File: config.mk
export PLATFORM = ihp-sg13g2
export DESIGN_NAME = serial_link_ctrl_regs_flat
export DESIGN_NICKNAME = d
export VERILOG_FILES = /design/src/rtl/serial_link_ctrl_pkg.sv /design/src/rtl/serial_link_ctrl_regs_if.sv /design/src/rtl/serial_link_iso_fsm.sv /design/src/rtl/serial_link_ctrl_regs.sv /design/src/flat_wrapper.sv
export SDC_FILE = /design/constraint.sdc
export NUM_CORES = 1
export LEC_CHECK = 0
export BUFFER_PORTS_ARGS = -buffer_cell sg13g2_buf_2
export CAP_MARGIN = 5
export CORE_ASPECT_RATIO = 1.4
export CORE_MARGIN = 22
export CORE_UTILIZATION = 40
export DETAILED_ROUTE_END_ITERATION = 6
export GPL_TIMING_DRIVEN = 0
export HOLD_SLACK_MARGIN = 0.05
export PLACE_DENSITY_LB_ADDON = 0.25
export SYNTH_ARGS = -nofsm -noshare
export SYNTH_HDL_FRONTEND = slang
export SYNTH_SLANG_ARGS = --single-unit
File: constraint.sdc
create_clock -name clk_1 -period 4 [get_ports clk_1]
set_input_delay 0.6 -clock clk_1 [delete_from_list [all_inputs] [get_ports clk_1]]
set_output_delay 0.6 -clock clk_1 [all_outputs]
set_load 0.02 [all_outputs]
File: src/rtl/serial_link_ctrl_pkg.sv
// Shared register map, CTRL layout and isolation FSM state encoding
// for the serial link control/status register block.
package serial_link_ctrl_pkg;

  localparam logic [3:0] CTRL_OFFSET     = 4'h0;
  localparam logic [3:0] ISOLATED_OFFSET = 4'h4;
  localparam logic [3:0] ALLOC_TX_OFFSET = 4'h8;
  localparam logic [3:0] ALLOC_RX_OFFSET = 4'hC;

  localparam int unsigned CTRL_CLK_ENA_BIT = 0;
  localparam int unsigned CTRL_RESET_N_BIT = 1;
  localparam int unsigned CTRL_ISO_IN_BIT  = 8;
  localparam int unsigned CTRL_ISO_OUT_BIT = 9;

  localparam int unsigned ISO_STATUS_LSB  = 0;
  localparam int unsigned ISO_TIMEOUT_LSB = 8;

  // Only implemented CTRL bits survive reset-value loading
  localparam logic [31:0] CTRL_MASK = 32'h0000_0303;

  typedef enum logic [1:0] {
    ISO_ACTIVE    = 2'd0,
    ISO_ISOLATING = 2'd1,
    ISO_ISOLATED  = 2'd2,
    ISO_RELEASING = 2'd3
  } iso_state_e;

  typedef enum logic {
    BUS_IDLE = 1'b0,
    BUS_RESP = 1'b1
  } bus_state_e;

  typedef struct packed {
    logic [21:0] rsvd_hi;
    logic        iso_out;
    logic        iso_in;
    logic [5:0]  rsvd_lo;
    logic        reset_n;
    logic        clk_ena;
  } ctrl_reg_t;

endpackage

File: src/rtl/serial_link_ctrl_regs_if.sv
// Register-bus request/response bundle between software master and the
// serial link control register block.
interface serial_link_ctrl_regs_if #(
  parameter int unsigned AddrWidth = 32,
  parameter int unsigned DataWidth = 32
);
  logic                 reg_req_valid_i;
  logic                 reg_req_write_i;
  logic [AddrWidth-1:0] reg_req_addr_i;
  logic [DataWidth-1:0] reg_req_wdata_i;
  logic [3:0]           reg_req_wstrb_i;
  logic                 reg_rsp_ready_o;
  logic [DataWidth-1:0] reg_rsp_rdata_o;
  logic                 reg_rsp_error_o;

  modport master (
    output reg_req_valid_i, reg_req_write_i, reg_req_addr_i,
           reg_req_wdata_i, reg_req_wstrb_i,
    input  reg_rsp_ready_o, reg_rsp_rdata_o, reg_rsp_error_o
  );

  modport slave (
    input  reg_req_valid_i, reg_req_write_i, reg_req_addr_i,
           reg_req_wdata_i, reg_req_wstrb_i,
    output reg_rsp_ready_o, reg_rsp_rdata_o, reg_rsp_error_o
  );
endinterface

File: src/rtl/serial_link_iso_fsm.sv
// One AXI-port isolation handshake FSM with a saturating timeout counter
// and a sticky timeout flag (set beats software clear).
module serial_link_iso_fsm
  import serial_link_ctrl_pkg::*;
#(
  parameter int unsigned TimeoutCycles = 1024
) (
  input  logic clk_1,
  input  logic rst_1_n,
  input  logic i_iso_bit,
  input  logic i_isolated,
  input  logic i_sticky_clr,
  output logic o_isolate_req,
  output logic o_status,
  output logic o_sticky
);

  localparam int unsigned CntWidth = $clog2(TimeoutCycles + 1);
  localparam logic [CntWidth-1:0] CntMax = CntWidth'(TimeoutCycles);

  iso_state_e          r_state, w_state_d;
  logic [CntWidth-1:0] r_cnt, w_cnt_d;
  logic                r_req, r_status, r_sticky;
  logic                w_waiting, w_hit, w_sticky_d;

  // Next state, counter and sticky flag
  always_comb begin
    w_state_d = r_state;
    w_cnt_d   = r_cnt;
    w_waiting = (r_state == ISO_ISOLATING) || (r_state == ISO_RELEASING);
    case (r_state)
      ISO_ISOLATING: begin
        if (i_isolated)      w_state_d = ISO_ISOLATED;
        else if (!i_iso_bit) w_state_d = ISO_RELEASING;
      end
      ISO_ISOLATED:  if (!i_iso_bit) w_state_d = ISO_RELEASING;
      ISO_RELEASING: begin
        if (!i_isolated)    w_state_d = ISO_ACTIVE;
        else if (i_iso_bit) w_state_d = ISO_ISOLATING;
      end
      ISO_ACTIVE:    if (i_iso_bit) w_state_d = ISO_ISOLATING;
      default:       w_state_d = ISO_ISOLATING;
    endcase
    if (w_state_d != r_state)              w_cnt_d = '0;
    else if (w_waiting && r_cnt != CntMax) w_cnt_d = r_cnt + CntWidth'(1);
    // Flag fires only on the cycle the counter first reaches the limit
    w_hit      = (w_cnt_d == CntMax) && (r_cnt != CntMax);
    w_sticky_d = w_hit | (r_sticky & ~i_sticky_clr);
  end

  always_ff @(posedge clk_1 or posedge rst_1_n) begin
    if (rst_1_n) begin
      r_state  <= ISO_ISOLATING;
      r_cnt    <= '0;
      r_req    <= 1'b1;
      r_status <= 1'b1;
      r_sticky <= 1'b0;
    end else begin
      r_state  <= w_state_d;
      r_cnt    <= w_cnt_d;
      r_req    <= (w_state_d == ISO_ISOLATING) || (w_state_d == ISO_ISOLATED);
      r_status <= (w_state_d != ISO_ACTIVE);
      r_sticky <= w_sticky_d;
    end
  end

  assign o_isolate_req = r_req;
  assign o_status      = r_status;
  assign o_sticky      = r_sticky;

endmodule

File: src/rtl/serial_link_ctrl_regs.sv
// Serial link control/status register block: register-bus responder,
// link clock/reset/allocator configuration and per-port isolation control.
module serial_link_ctrl_regs
  import serial_link_ctrl_pkg::*;
#(
  parameter int unsigned AddrWidth     = 32,
  parameter int unsigned DataWidth     = 32,
  parameter int unsigned TimeoutCycles = 1024,
  parameter logic [31:0] CtrlRstVal    = 32'h300
) (
  input  logic                      clk_1,
  input  logic                      rst_1_n,
  serial_link_ctrl_regs_if.slave    reg_bus,
  output logic                      clk_ena_o,
  output logic                      link_rst_no,
  output logic [1:0]                isolate_req_o,
  input  logic [1:0]                isolated_i,
  output logic [1:0]                alloc_tx_cfg_o,
  output logic [1:0]                alloc_rx_cfg_o
);

  bus_state_e           r_state, w_state_d;
  logic                 r_ready, w_ready_d;
  logic [DataWidth-1:0] r_rdata, w_rdata_d;
  logic                 r_error, w_error_d;
  ctrl_reg_t            r_ctrl, w_ctrl_d;
  logic [1:0]           r_tx, w_tx_d, r_rx, w_rx_d;
  logic                 r_clk_ena, r_link_rst_n;
  logic [1:0]           r_tx_o, r_rx_o;
  logic [1:0]           w_sticky_clr, w_status, w_sticky;
  logic                 w_dec_err;
  logic [3:0]           w_off;
  logic [31:0]          w_wdata;
  logic [3:0]           w_wstrb;
  logic                 w_unused_bits;

  assign w_off     = reg_bus.reg_req_addr_i[3:0];
  assign w_wdata   = 32'(reg_bus.reg_req_wdata_i);
  assign w_wstrb   = reg_bus.reg_req_wstrb_i;
  assign w_dec_err = (|reg_bus.reg_req_addr_i[AddrWidth-1:4]) || (w_off[1:0] != 2'b00);
  assign w_unused_bits = ^{w_wdata[31:10], w_wdata[7:2], w_wstrb[3:2]};

  // Bus FSM: decode and act in IDLE, respond for one cycle in RESP
  always_comb begin
    w_state_d    = r_state;
    w_ready_d    = 1'b0;
    w_rdata_d    = r_rdata;
    w_error_d    = r_error;
    w_ctrl_d     = r_ctrl;
    w_tx_d       = r_tx;
    w_rx_d       = r_rx;
    w_sticky_clr = 2'b00;
    case (r_state)
      BUS_IDLE: begin
        if (reg_bus.reg_req_valid_i) begin
          w_state_d = BUS_RESP;
          w_ready_d = 1'b1;
          w_error_d = w_dec_err;
          w_rdata_d = '0;
          if (!w_dec_err && reg_bus.reg_req_write_i) begin
            case (w_off)
              CTRL_OFFSET: begin
                if (w_wstrb[0]) begin
                  w_ctrl_d.clk_ena = w_wdata[CTRL_CLK_ENA_BIT];
                  w_ctrl_d.reset_n = w_wdata[CTRL_RESET_N_BIT];
                end
                if (w_wstrb[1]) begin
                  w_ctrl_d.iso_in  = w_wdata[CTRL_ISO_IN_BIT];
                  w_ctrl_d.iso_out = w_wdata[CTRL_ISO_OUT_BIT];
                end
              end
              ISOLATED_OFFSET: if (w_wstrb[1]) w_sticky_clr = w_wdata[ISO_TIMEOUT_LSB +: 2];
              ALLOC_TX_OFFSET: if (w_wstrb[0]) w_tx_d = w_wdata[1:0];
              ALLOC_RX_OFFSET: if (w_wstrb[0]) w_rx_d = w_wdata[1:0];
              default: ;
            endcase
          end else if (!w_dec_err) begin
            case (w_off)
              CTRL_OFFSET:     w_rdata_d = DataWidth'(r_ctrl);
              ISOLATED_OFFSET: w_rdata_d = DataWidth'({w_sticky, 6'b0, w_status});
              ALLOC_TX_OFFSET: w_rdata_d = DataWidth'(r_tx);
              ALLOC_RX_OFFSET: w_rdata_d = DataWidth'(r_rx);
              default:         w_rdata_d = '0;
            endcase
          end
        end
      end
      BUS_RESP: w_state_d = BUS_IDLE;
      default:  w_state_d = BUS_IDLE;
    endcase
  end

  always_ff @(posedge clk_1 or posedge rst_1_n) begin
    if (rst_1_n) begin
      r_state      <= BUS_IDLE;
      r_ready      <= 1'b0;
      r_rdata      <= '0;
      r_error      <= 1'b0;
      r_ctrl       <= ctrl_reg_t'(CtrlRstVal & CTRL_MASK);
      r_tx         <= 2'b00;
      r_rx         <= 2'b00;
      r_clk_ena    <= 1'b0;
      r_link_rst_n <= 1'b0;
      r_tx_o       <= 2'b00;
      r_rx_o       <= 2'b00;
    end else begin
      r_state      <= w_state_d;
      r_ready      <= w_ready_d;
      r_rdata      <= w_rdata_d;
      r_error      <= w_error_d;
      r_ctrl       <= w_ctrl_d;
      r_tx         <= w_tx_d;
      r_rx         <= w_rx_d;
      r_clk_ena    <= r_ctrl.clk_ena;
      r_link_rst_n <= r_ctrl.reset_n;
      r_tx_o       <= r_tx;
      r_rx_o       <= r_rx;
    end
  end

  serial_link_iso_fsm #(.TimeoutCycles(TimeoutCycles)) u_iso_in (
    .clk_1         (clk_1),
    .rst_1_n       (rst_1_n),
    .i_iso_bit     (r_ctrl.iso_in),
    .i_isolated    (isolated_i[0]),
    .i_sticky_clr  (w_sticky_clr[0]),
    .o_isolate_req (isolate_req_o[0]),
    .o_status      (w_status[0]),
    .o_sticky      (w_sticky[0])
  );

  serial_link_iso_fsm #(.TimeoutCycles(TimeoutCycles)) u_iso_out (
    .clk_1         (clk_1),
    .rst_1_n       (rst_1_n),
    .i_iso_bit     (r_ctrl.iso_out),
    .i_isolated    (isolated_i[1]),
    .i_sticky_clr  (w_sticky_clr[1]),
    .o_isolate_req (isolate_req_o[1]),
    .o_status      (w_status[1]),
    .o_sticky      (w_sticky[1])
  );

  assign reg_bus.reg_rsp_ready_o = r_ready;
  assign reg_bus.reg_rsp_rdata_o = r_rdata;
  assign reg_bus.reg_rsp_error_o = r_error;
  assign clk_ena_o      = r_clk_ena;
  assign link_rst_no    = r_link_rst_n;
  assign alloc_tx_cfg_o = r_tx_o;
  assign alloc_rx_cfg_o = r_rx_o;

endmodule

File: src/flat_wrapper.sv
// flat-port wrapper written by rule: the top's interface ports become plain ports
module serial_link_ctrl_regs_flat import serial_link_ctrl_pkg::*;
#(
  parameter int unsigned AddrWidth     = 32,
  parameter int unsigned DataWidth     = 32,
  parameter int unsigned TimeoutCycles = 1024,
  parameter logic [31:0] CtrlRstVal    = 32'h300
)
  (clk_1, rst_1_n, clk_ena_o, link_rst_no, isolate_req_o, isolated_i, alloc_tx_cfg_o, alloc_rx_cfg_o, reg_bus_reg_req_valid_i, reg_bus_reg_req_write_i, reg_bus_reg_req_addr_i, reg_bus_reg_req_wdata_i, reg_bus_reg_req_wstrb_i, reg_bus_reg_rsp_ready_o, reg_bus_reg_rsp_rdata_o, reg_bus_reg_rsp_error_o);
  serial_link_ctrl_regs_if #(.AddrWidth(AddrWidth), .DataWidth(DataWidth)) reg_bus_i ();
  input  logic clk_1;
  input  logic rst_1_n;
  output logic clk_ena_o;
  output logic link_rst_no;
  output logic [1:0] isolate_req_o;
  input  logic [1:0] isolated_i;
  output logic [1:0] alloc_tx_cfg_o;
  output logic [1:0] alloc_rx_cfg_o;
  input wire logic [$bits(reg_bus_i.reg_req_valid_i)-1:0] reg_bus_reg_req_valid_i;
  input wire logic [$bits(reg_bus_i.reg_req_write_i)-1:0] reg_bus_reg_req_write_i;
  input wire logic [$bits(reg_bus_i.reg_req_addr_i)-1:0] reg_bus_reg_req_addr_i;
  input wire logic [$bits(reg_bus_i.reg_req_wdata_i)-1:0] reg_bus_reg_req_wdata_i;
  input wire logic [$bits(reg_bus_i.reg_req_wstrb_i)-1:0] reg_bus_reg_req_wstrb_i;
  output wire logic [$bits(reg_bus_i.reg_rsp_ready_o)-1:0] reg_bus_reg_rsp_ready_o;
  output wire logic [$bits(reg_bus_i.reg_rsp_rdata_o)-1:0] reg_bus_reg_rsp_rdata_o;
  output wire logic [$bits(reg_bus_i.reg_rsp_error_o)-1:0] reg_bus_reg_rsp_error_o;
  assign reg_bus_i.reg_req_valid_i = reg_bus_reg_req_valid_i;
  assign reg_bus_i.reg_req_write_i = reg_bus_reg_req_write_i;
  assign reg_bus_i.reg_req_addr_i = reg_bus_reg_req_addr_i;
  assign reg_bus_i.reg_req_wdata_i = reg_bus_reg_req_wdata_i;
  assign reg_bus_i.reg_req_wstrb_i = reg_bus_reg_req_wstrb_i;
  assign reg_bus_reg_rsp_ready_o = reg_bus_i.reg_rsp_ready_o;
  assign reg_bus_reg_rsp_rdata_o = reg_bus_i.reg_rsp_rdata_o;
  assign reg_bus_reg_rsp_error_o = reg_bus_i.reg_rsp_error_o;
  serial_link_ctrl_regs #(.AddrWidth(AddrWidth), .DataWidth(DataWidth), .TimeoutCycles(TimeoutCycles), .CtrlRstVal(CtrlRstVal)) u_core (.clk_1(clk_1), .rst_1_n(rst_1_n), .reg_bus(reg_bus_i), .clk_ena_o(clk_ena_o), .link_rst_no(link_rst_no), .isolate_req_o(isolate_req_o), .isolated_i(isolated_i), .alloc_tx_cfg_o(alloc_tx_cfg_o), .alloc_rx_cfg_o(alloc_rx_cfg_o));
endmodule
### Yosys cells after proc, flatten, opt, wreduce, memory -nomap -nowiden

Cells that the tools add are included.

| storage, ports and cells | value |
|---|---|
| logic and storage cells | 100 |
| output and inout port bits | 42 |
| register bits | 81 |

| cells by class | value |
|---|---|
| bitwise logic cells | 7 |
| add/subtract/negate cells | 2 |
| reductions and logical operators | 23 |
| muxes and demuxes | 25 |
| equal/unequal tests | 19 |

Operator list:

| kind | count |
|---|---|
| two-way mux 32 bit | 2 |
| two-way mux 11 bit | 4 |
| case mux 10 bit (4 select lines) | 1 |
| OR reduction 28 bit | 1 |
| two-way mux 2 bit | 13 |
| adder 11 x 1 -> 11 bit (second input constant) | 2 |
| == test 11 bit (second input constant) | 2 |
| inequality test 11 bit (second input constant) | 2 |
| AND reduction 5 bit | 4 |
| case mux 2 bit (4 select lines) | 2 |
| == test 2 bit (second input constant) | 6 |
| == test 2 x 1 -> 1 bit (second input constant) | 4 |
| == test 4 bit (second input constant) | 2 |
| nonzero test 2 bit | 3 |
| logical AND 1 bit | 5 |
| logical OR 1 bit | 5 |
| == test 4 x 3 -> 1 bit (second input constant) | 1 |
| logical NOT 2 bit | 2 |
| logical NOT 4 bit | 1 |
| inequality test 2 bit | 2 |
| NOT 1 bit | 3 |
| AND 1 bit | 2 |
| two-way mux 1 bit | 2 |
| bitwise OR 1 bit | 2 |
| 3 further kinds | 3 |

### Logic depth before layout (Yosys ltp)

Gate-level depths: netlist of run 1.

| depth | value |
|---|---|
| word-level depth | 10 |
| mapped depth | 6 |

### By module

A second synthesis of run 1 with hierarchy kept.

| unflattened totals | value |
|---|---|
| cell total of the unflattened synthesis | 290 |
| area total of the unflattened synthesis | 4969.6 um2 |

By module, submodules not included:

| module | sequential area each (um2) | area an instance (um2) | cells an instance | instances |
|---|---|---|---|---|
| serial_link_ctrl_regs | 979.8 | 2012.2 | 115 | 1 |
| serial_link_iso_fsm (u_core.u_iso_out) | 783.8 | 1489.6 | 89 | 1 |
| serial_link_iso_fsm (u_core.u_iso_in) | 783.8 | 1467.8 | 86 | 1 |

### Worst setup path before layout of run 1

Ideal clock, no wire load.

| timing path | value |
|---|---|
| path kind | input to register |
| start point | input reg_bus_reg_req_addr_i[27] |
| end point | register u_core.r_tx[0] |
| library setup time | 0.122 ns |
| slack | 2.428 ns |
| data arrival time | 1.450 ns |
| stages on the path | 5 |
| cells stage by stage | nor4_2 > nand4_1 > nor3_2 > and4_1 > mux2_1 |

| on the way | value |
|---|---|
| word-level cells in the longest chain between the ends | 5 |

Ends and longest elaborated chain:

| item | RTL line | text |
|---|---|---|
| from (decl) | flat_wrapper.sv:21 | `input wire logic [$bits(reg_bus_i.reg_req_addr_i)-1:0] reg_bus_reg_req_addr_i;` |
| OR reduction 28 bit | serial_link_ctrl_regs.sv:40 | `assign w_dec_err = (\|reg_bus.reg_req_addr_i[AddrWidth-1:4]) \|\| (w_off[1:0] != 2'b00);` |
| logical OR 1 bit | serial_link_ctrl_regs.sv:40 |  |
| logical NOT 1 bit | serial_link_ctrl_regs.sv:60 | `if (!w_dec_err && reg_bus.reg_req_write_i) begin` |
| logical AND 1 bit | serial_link_ctrl_regs.sv:60 |  |
| AND reduction 5 bit (no line) | -- |  |
| to (signal assigned) | serial_link_ctrl_regs.sv:112 | `r_tx <= w_tx_d;` |
| to (decl) | serial_link_ctrl_regs.sv:27 | `logic [1:0] r_tx, w_tx_d, r_rx, w_rx_d;` |

No other way between the ends.
A chain may end at the register's enable or synchronous reset.

### Final worst setup path of run 1

| timing path | value |
|---|---|
| start point | input reg_bus_reg_req_addr_i[18] |
| end point | register u_core.r_ctrl[9] (netlist bit) |

| on the way | value |
|---|---|
| word-level cells in the longest chain between the ends | 5 |

Ends and longest elaborated chain:

| item | RTL line | text |
|---|---|---|
| OR reduction 28 bit | serial_link_ctrl_regs.sv:40 |  |
| logical OR 1 bit | serial_link_ctrl_regs.sv:40 |  |
| logical NOT 1 bit | serial_link_ctrl_regs.sv:60 |  |
| logical AND 1 bit | serial_link_ctrl_regs.sv:60 |  |
| AND reduction 5 bit (no line) | -- |  |
| to (signal assigned) | serial_link_ctrl_regs.sv:99 | `r_ctrl <= ctrl_reg_t'(CtrlRstVal & CTRL_MASK);` |
| to (signal assigned) | serial_link_ctrl_regs.sv:111 | `r_ctrl <= w_ctrl_d;` |
| to (decl) | serial_link_ctrl_regs.sv:26 | `ctrl_reg_t r_ctrl, w_ctrl_d;` |

No other way between the ends.

==> reports/qor.yml, run 1 <==
port_buffers: 56
die-area_mm2: 0.0243
cp.required_ps: 4120
combPwrFrac_pct: 19.7
crit_type: "in2reg"
slew-limit-headroom_pct: 89.5
first_global_vias: 2187
drv_fanout: 0
clkTransAtPathRegs_ps: 50
overflow: 0
slew_violations: 0
cts_resized: 0
startpoint: "reg_bus_reg_req_addr_i[18]"
setup_violations: 0
final.setup.tns_ps: 0
cts_tree: "built"
area_growth_pct: 19.3
tightest_slew_ps: 264
die_w_um: 138
cts_setup_buffers: 0
post_drt_via_cell_ratio: 5.20
grt_pass1_wl_um: 15100
r2r_cells: 6
cap_violations: 0
r2r_slack_ps: 2710
seq_area_mm2: 0.00255
cts_buffers: 9
power_frac_seq_pct: 64.3
status: "finished, final reports clean"
io_pins: 116
clock-sinks: 52
die_h_um: 176
ys_ff_latch: 52
syn_inst: 291
fill_cells: 709
p_leak_nw: 404
drc: 0
ant_nets: 0
avgSynthCellArea_um2: 17.1
rows: 34
critPathMaxFanout: 7
root_buffer: "buf_4"
hp-class: "reg2reg"
pwr_density_cell_mw_per_mm2: 210
dpl.hpwl_um: 8030
fp.coreArea_mm2: 0.0120
hold_viol: 0
period_share_pct: 41.5
routed_wl_um: 9700
insertion_delay_ps: 240
endpoint_kind: "flip-flop"
worstReg2RegStart: "u_core.reg_bus.reg_rsp_ready_o"
clock_path_buffers: 2
drive_above_1_share_pct: 19.0
fin_worst_skew_ps: 7.19
htreeDepth: 3
sw_frac_of_total_pct: 22.2
track_usage_pct: 5.74
clockPowerShare_pct: 16.0
crit_path_start_kind: "input port"
place.gp.congestion: 0.540
nWellTaps: 0
final_util_pct: 49.2
multi_input_area_mm2: 0.00204
reg2reg_to: "u_core.r_ctrl[9]"
start_util_pct: 41.3
fin_cells: 401
dr.first_iter.drc_count: 88
fin_nets: 473
synthFlopType: "dfrbpq_1"
diodes: 0
crit_path_end: "u_core.r_ctrl[9]"
postCtsHoldBufs: 0
vias: 2087
synth_cell_types: 31
syn_area_mm2: 0.00496
peakVddDrop_v: 0.00210
p_sw_mw: 0.276
arrival_ps: 1780
layout_min_cycle_time_ps: 1660
antenna_found_initial: 0
final_common_cell: "buf_2"
firstDrtPassIters: 4
place_inst: 388
final_cell_mix: "57 x buf_2, 52 x dfrbpq_1, 48 x buf_1, 32 x nor2_1, 28 x tielo"
wl_per_cell_um: 24.2
grt_max_degree: 9
p_int_mw: 0.965
ys_seq_area_share_pct: 51.3
ys_warn_count: 1
fmax_mhz: 603
rsz0062_at_grt: "false"
critical path: stages:
cell	delay (ps)
buf_2	60
nor4_2	140
nand4_1	270
nor3_2	270
nand4_1	260
mux2_1	180
per-stage QoR:
step	instance area (µm²)	hold slack, ps	setup WS, ps	total power, mW
after floorplan	5160	202	2280	0.976
final	5920	223	2340	1.24
after global routing	5920	239	2230	1.30
after CTS	5920	225	2300	1.25
after global placement	5670	209	1840	1.04
after detailed placement	5770	214	2040	1.05
cell usage after synthesis, types with 3 or more instances:
| library cell | instances | area share [%] |
|---|---|---|
| dfrbpq_1 | 52 | 51 |
| buf_1 | 34 | 5.0 |
| nor2_1 | 32 | 4.7 |
| inv_1 | 19 | 2.1 |
| a21oi_1 | 15 | 2.7 |
| nand2_1 | 15 | 2.2 |
| xnor2_1 | 15 | 4.4 |
| mux2_1 | 11 | 4.0 |
| nand3_1 | 11 | 2.0 |
| nand4_1 | 10 | 2.2 |
| o21ai_1 | 10 | 1.8 |
| nand2b_1 | 9 | 1.6 |
| xor2_1 | 9 | 2.6 |
| nor4_1 | 8 | 1.8 |
| nor2b_1 | 6 | 1.1 |
| nor4_2 | 5 | 2.2 |
| nand3b_1 | 4 | 1.0 |
| nor3_1 | 4 | 0.73 |
| and3_1 | 3 | 0.77 |
| nor3_2 | 3 | 0.99 |
registers in the layout (all words and copies together), names as in the netlist, 2 cells and up:
name and flops:
u_core.u_iso_in.r_cnt 11, u_core.u_iso_out.r_cnt 11, u_core.r_ctrl 4, u_core.reg_bus.reg_rsp_rdata_o 4
u_core.alloc_rx_cfg_o 2, u_core.alloc_tx_cfg_o 2, u_core.r_rx 2, u_core.r_tx 2
u_core.u_iso_in.r_state 2, u_core.u_iso_out.r_state 2
worst min-delay path by stage:
stage                          start                        to  slack (ps)  depth (start not counted)
CTS                   u_core.r_rx[1]  u_core.alloc_rx_cfg_o[1]         220                          0
finish                u_core.r_rx[1]  u_core.alloc_rx_cfg_o[1]         220                          0
global placement    u_core.r_ctrl[0]          u_core.clk_ena_o         210                          0
global route          u_core.r_tx[1]  u_core.alloc_tx_cfg_o[1]         240                          0
floorplan             u_core.r_tx[1]  u_core.alloc_tx_cfg_o[1]         200                          0
detailed placement  u_core.r_ctrl[0]          u_core.clk_ena_o         210                          0
metal layers:
metal   wire length [µm]  vias to the layer above  GRT usage, %
Metal4                66                        0             0
Metal2              6080                      876          16.8
Metal3              3560                       17          7.38
Metal1                 -                     1194             -
Metal5                 0                        -             0
cell families (layout without fill, tap and decap cells):
kind of cell | after synthesis | after routing | synth area share [%]
xor gates and xnor gates | 24 | 24 | 7.02
other | 1 | 28 | 0.146
and+or+nand+nor | 119 | 119 | 23.5
muxes | 13 | 13 | 5.56
buffers and inverters | 55 | 138 | 7.38
AOI/OAI and AO/OA | 27 | 27 | 5.08
DFF | 52 | 52 | 51.3
cell type report:
cell class                      count  share of cell area, %
Sequential cell                    52                   43.0
Multi-Input combinational cell    183                   34.5
Timing Repair Buffer               70                   10.3
Buffer                             35                   4.32
Tie cell                           28                   3.43
Clock buffer                        9                   2.21
Inverter                           20                   1.87
Clock inverter                      4                  0.368
power by group through the flow:
stage          clock (mW)  combinational [mW]  sequential [mW]
6_report            0.198               0.244            0.798
5_1_grt             0.224               0.273            0.802
4_1_cts             0.208               0.244            0.798
3_5_place_dp            0               0.243            0.809
3_3_place_gp            0               0.228            0.808
2_1_floorplan           0               0.174            0.802
No activity file was read; power rests on OpenSTA's default activity.
==> run 2, diff against run 1 <==
--- a/config.mk
+++ b/config.mk
@@ -5,6 +5,7 @@
 export SDC_FILE = /design/constraint.sdc
 export NUM_CORES = 1
 export LEC_CHECK = 0
+export ABC_AREA = 1
 export BUFFER_PORTS_ARGS = -buffer_cell sg13g2_buf_2
 export CAP_MARGIN = 5
 export CORE_ASPECT_RATIO = 1.4
==> constraint.sdc (replaced) <==
create_clock -name clk_1 -period 1.7 [get_ports clk_1]
set_input_delay 0.255 -clock clk_1 [delete_from_list [all_inputs] [get_ports clk_1]]
set_output_delay 0.255 -clock clk_1 [all_outputs]
set_load 0.02 [all_outputs]
==> run 2 against run 1 <==
  * Critical path depth up 8
  * Worst setup slack worse by 2200 ps
  * Register-to-register slack worse by 2600 ps
  * Synthesized cell count up 19%
  * Die area up 1.0%
  * Critical endpoint is now u_core.u_iso_out.o_sticky
  * Largest power group unchanged
==> reports/qor.yml, run 2 <==
peakVddDrop_v: 0.00579  # was 0.00210 V
endpoint_kind: "flip-flop"  # unchanged
diodes: 0  # unchanged
die_h_um: 177  # was 176 µm
worstPathCellList: "inv_4 > nand2_1 > nor3_2 > nand2_2 > nand4_1 > nor3_2 > buf_1 > buf_1 > nor2_1 > nor3_2 > nand3_1 > nor3_2 > nand3_1 > nand2_1"  # was buf_2 > nor4_2 > nand4_1 > nor3_2 > nand4_1 > mux2_1
setup_violations: 0  # unchanged
crit_path_start_kind: "flip-flop"  # was input port
synthMuxAreaShare_pct: 2.16  # was 5.56%
fmax_mhz: 621
final_cell_area_mm2: 0.00618  # was 0.00592 mm²
period_share_pct: 94.7
tightest_slew_ps: 552  # was 264 ps
grt_pass1_wl_um: 15500  # was 15100 µm
p_leak_nw: 397  # was 404 nW
hold_depth: 2  # was 0
ant_nets: 0  # unchanged
seq_area_mm2: 0.00257  # was 0.00255 mm²
drc: 0  # unchanged
syn_area_mm2: 0.00503  # was 0.00496 mm²
cap_violations: 0  # unchanged
grt_max_degree: 9  # unchanged
crit_type: "reg2reg"  # was in2reg
firstDrtPassIters: 4  # unchanged
drive_above_1_share_pct: 24.7  # was 19.0%
fill_cells: 731  # was 709
dpl.hpwl_um: 8310  # was 8030 µm
clock_path_buffers: 2  # unchanged
reg.largest.list: "u_core.u_iso_in.r_cnt (11), u_core.u_iso_out.r_cnt (11)"  # unchanged
slew-limit-headroom_pct: 78.0  # was 89.5%
sw_frac_of_total_pct: 24.2  # was 22.2%
synth.top_cell.area_share_pct: 50.6  # was 51.3%
synth.top_cells.by_count: "57 x nand2_1, 52 x dfrbpq_1, 51 x inv_1"  # was 52 x dfrbpq_1, 34 x buf_1, 32 x nor2_1
ys_seq_area_share_pct: 50.6  # was 51.3%
clockPowerShare_pct: 14.9  # was 16.0%
hold_viol: 0  # unchanged
slew_violations: 0  # unchanged
hold-worst-slack_ps: 166  # was 223 ps
critPathSlowestCell: "nand4_1"  # unchanged
place_inst: 442  # was 388
nWellTaps: 0  # unchanged
r2r_cells: 14  # was 6
fin_cells: 470  # was 401
pwr_density_cell_mw_per_mm2: 502  # was 210 mW/mm²
slowest_delay_ps: 240  # was 270 ps
cp.required_ps: 1820  # was 4120 ps
synthMostInstantiatedCell: "nand2_1"  # was dfrbpq_1
cts_buffers: 9  # unchanged
cts_tree: "built"  # unchanged
vias: 2427  # was 2087
final_cell_mix: "59 x buf_2, 54 x buf_1, 53 x inv_1, 51 x nand2_1, 42 x dfrbpq_1"  # was 57 x buf_2, 52 x dfrbpq_1, 48 x buf_1, 32 x nor2_1, 28 x tielo
p_int_mw: 2.35  # was 0.965 mW
post_drt_via_cell_ratio: 5.16  # was 5.20
synthTopCellsByArea: "dfrbpq_1 51%, nand2_1 8.2%, inv_1 5.5%"  # was dfrbpq_1 51%, buf_1 5.0%, nor2_1 4.7%
final_util_pct: 50.9  # was 49.2%
first_global_vias: 2379  # was 2187
synthFlopType: "dfrbpq_1"  # unchanged
place_area_mm2: 0.00583  # was 0.00577 mm²
hp-class: "in2reg"  # was reg2reg
power_frac_seq_pct: 60.7  # was 64.3%
clock-sinks: 52  # unchanged
overflow: 0  # unchanged
multi_input_area_mm2: 0.00197  # was 0.00204 mm²
p_sw_mw: 0.752  # was 0.276 mW
yosys.area.top_type: "dfrbpq_1"  # unchanged
rows: 34  # unchanged
routed_wl_um: 10100  # was 9700 µm
yosys.area_share.simple_pct: 30.1  # was 23.5%
postCtsHoldBufs: 0  # unchanged
ys_warn_count: 1  # unchanged
root_buffer: "buf_4"  # unchanged
arrival_ps: 1730  # was 1780 ps
track_usage_pct: 5.77  # was 5.74%
path_common_cell: "nor3_2"  # was nand4_1
final_common_cell: "buf_2"  # unchanged
combPwrFrac_pct: 24.4  # was 19.7%
port_buffers: 57  # was 56
synth_comb_area_leader: "simple AND/OR/NAND/NOR gates"  # unchanged
drv_fanout: 0  # unchanged
fp.coreArea_mm2: 0.0122  # was 0.0120 mm²
dr.first_iter.drc_count: 77  # was 88
status: "finished, final reports clean"  # unchanged
fin_worst_skew_ps: 4.71  # was 7.19 ps
start_util_pct: 41.4  # was 41.3%
critPathMaxFanout: 5  # was 7
synth_cell_types: 33  # was 31
layout_min_cycle_time_ps: 1610
io_pins: 116  # unchanged
die_w_um: 139  # was 138 µm
area_growth_pct: 22.8  # was 19.3%
synth_compound_area_share_pct: 4.93  # was 5.08%
clkTransAtPathRegs_ps: 50  # about the same
antenna_found_initial: 0  # unchanged
die-area_mm2: 0.0245  # was 0.0243 mm²
ys_ff_latch: 52  # unchanged
syn_inst: 347  # was 291
htreeDepth: 3  # unchanged
insertion_delay_ps: 230  # was 240 ps
fin_nets: 542  # was 473
wl_per_cell_um: 21.4  # was 24.2 µm
synthXorXnorAreaFrac_pct: 0.865  # was 7.02%
place.gp.congestion: 0.513  # was 0.540
avgSynthCellArea_um2: 14.5  # was 17.1 µm²
## run 2: changes by cell type in the layout (fill, tap and decap cells not counted), moves of 12 or more
cell     previous run  this run
inv_1              23        53
xnor2_1            15         3
nand2_1            15        51
nand2_2             0        13
nand3_1            11        26
## run 2: through the flow
stage          power [mW]  setup TNS (ps)  worst slack [ps]
5_1_grt              3.26           -34.0             -29.8
3_3_place_gp         2.54           -4310             -96.1
2_1_floorplan        2.37               0               327
6_report             3.10               0              90.7
3_5_place_dp         2.57            -103              -103
4_1_cts              3.05               0              16.4
## run 2: worst max-delay path, delay by kind of cell, from the launching register on
family	cells	cell delay, ps
flip-flops	1	200
buffers and inverters	3	220
AND/OR/NAND/NOR	11	1080
## run 2: metal layers
layer,global-route usage (%),routed length (µm),vias up
Metal1,-,-,1357
Metal2,16.6,6270,1037
Metal3,7.65,3590,33
Metal4,0,210,0
Metal5,0,0,-
## run 2: final timing paths
path / from / endpoint / slack (ps)
worst max-delay path: u_core.u_iso_out.r_cnt[4] / u_core.u_iso_out.o_sticky / 90
worst min-delay path: reg_bus_reg_req_wdata_i[9] / u_core.r_ctrl[9] / 170
worst max register to register: u_core.u_iso_out.r_cnt[4] / u_core.u_iso_out.o_sticky / 90
worst min register to register: u_core.r_ctrl[1] / u_core.link_rst_no / 220
max in group asynchronous: rst_1_n / u_core.u_iso_in.r_cnt[9] / 850
min in group asynchronous: rst_1_n / u_core.u_iso_out.r_cnt[0] / 350
## run 2: power groups by stage
stage | Combinational [mW] | Clock (mW) | Sequential, mW
2_1_floorplan | 0.486 | 0 | 1.89
3_3_place_gp | 0.640 | 0 | 1.90
3_5_place_dp | 0.677 | 0 | 1.90
4_1_cts | 0.686 | 0.487 | 1.87
5_1_grt | 0.849 | 0.525 | 1.89
6_report | 0.756 | 0.464 | 1.88
## run 2: cell families (layout without fill, tap and decap cells)
group,count (synthesis),in the layout
compound gates,25,25
xor+xnor,3,3
buf+inv,87,183
flops,52,52
mux,6,6
other cells,1,28
simple gates,173,173
## run 2: repair_timing
item                                    4_1_cts  5_1_grt
gates resized for setup                       3       25
endpoints found under the setup margin        1        3
pin swaps                                     0       14
setup buffers                                 0       15
## run 2: final cells by class
type	count	area share, %
plain buffers	32	3.90
flip-flops and latches	52	41.5
multi-input cells	207	31.8
clock inverters	4	0.352
inverters	55	5.31
repair buffers	83	11.7
clock buffers	9	2.11
tie cells	28	3.29
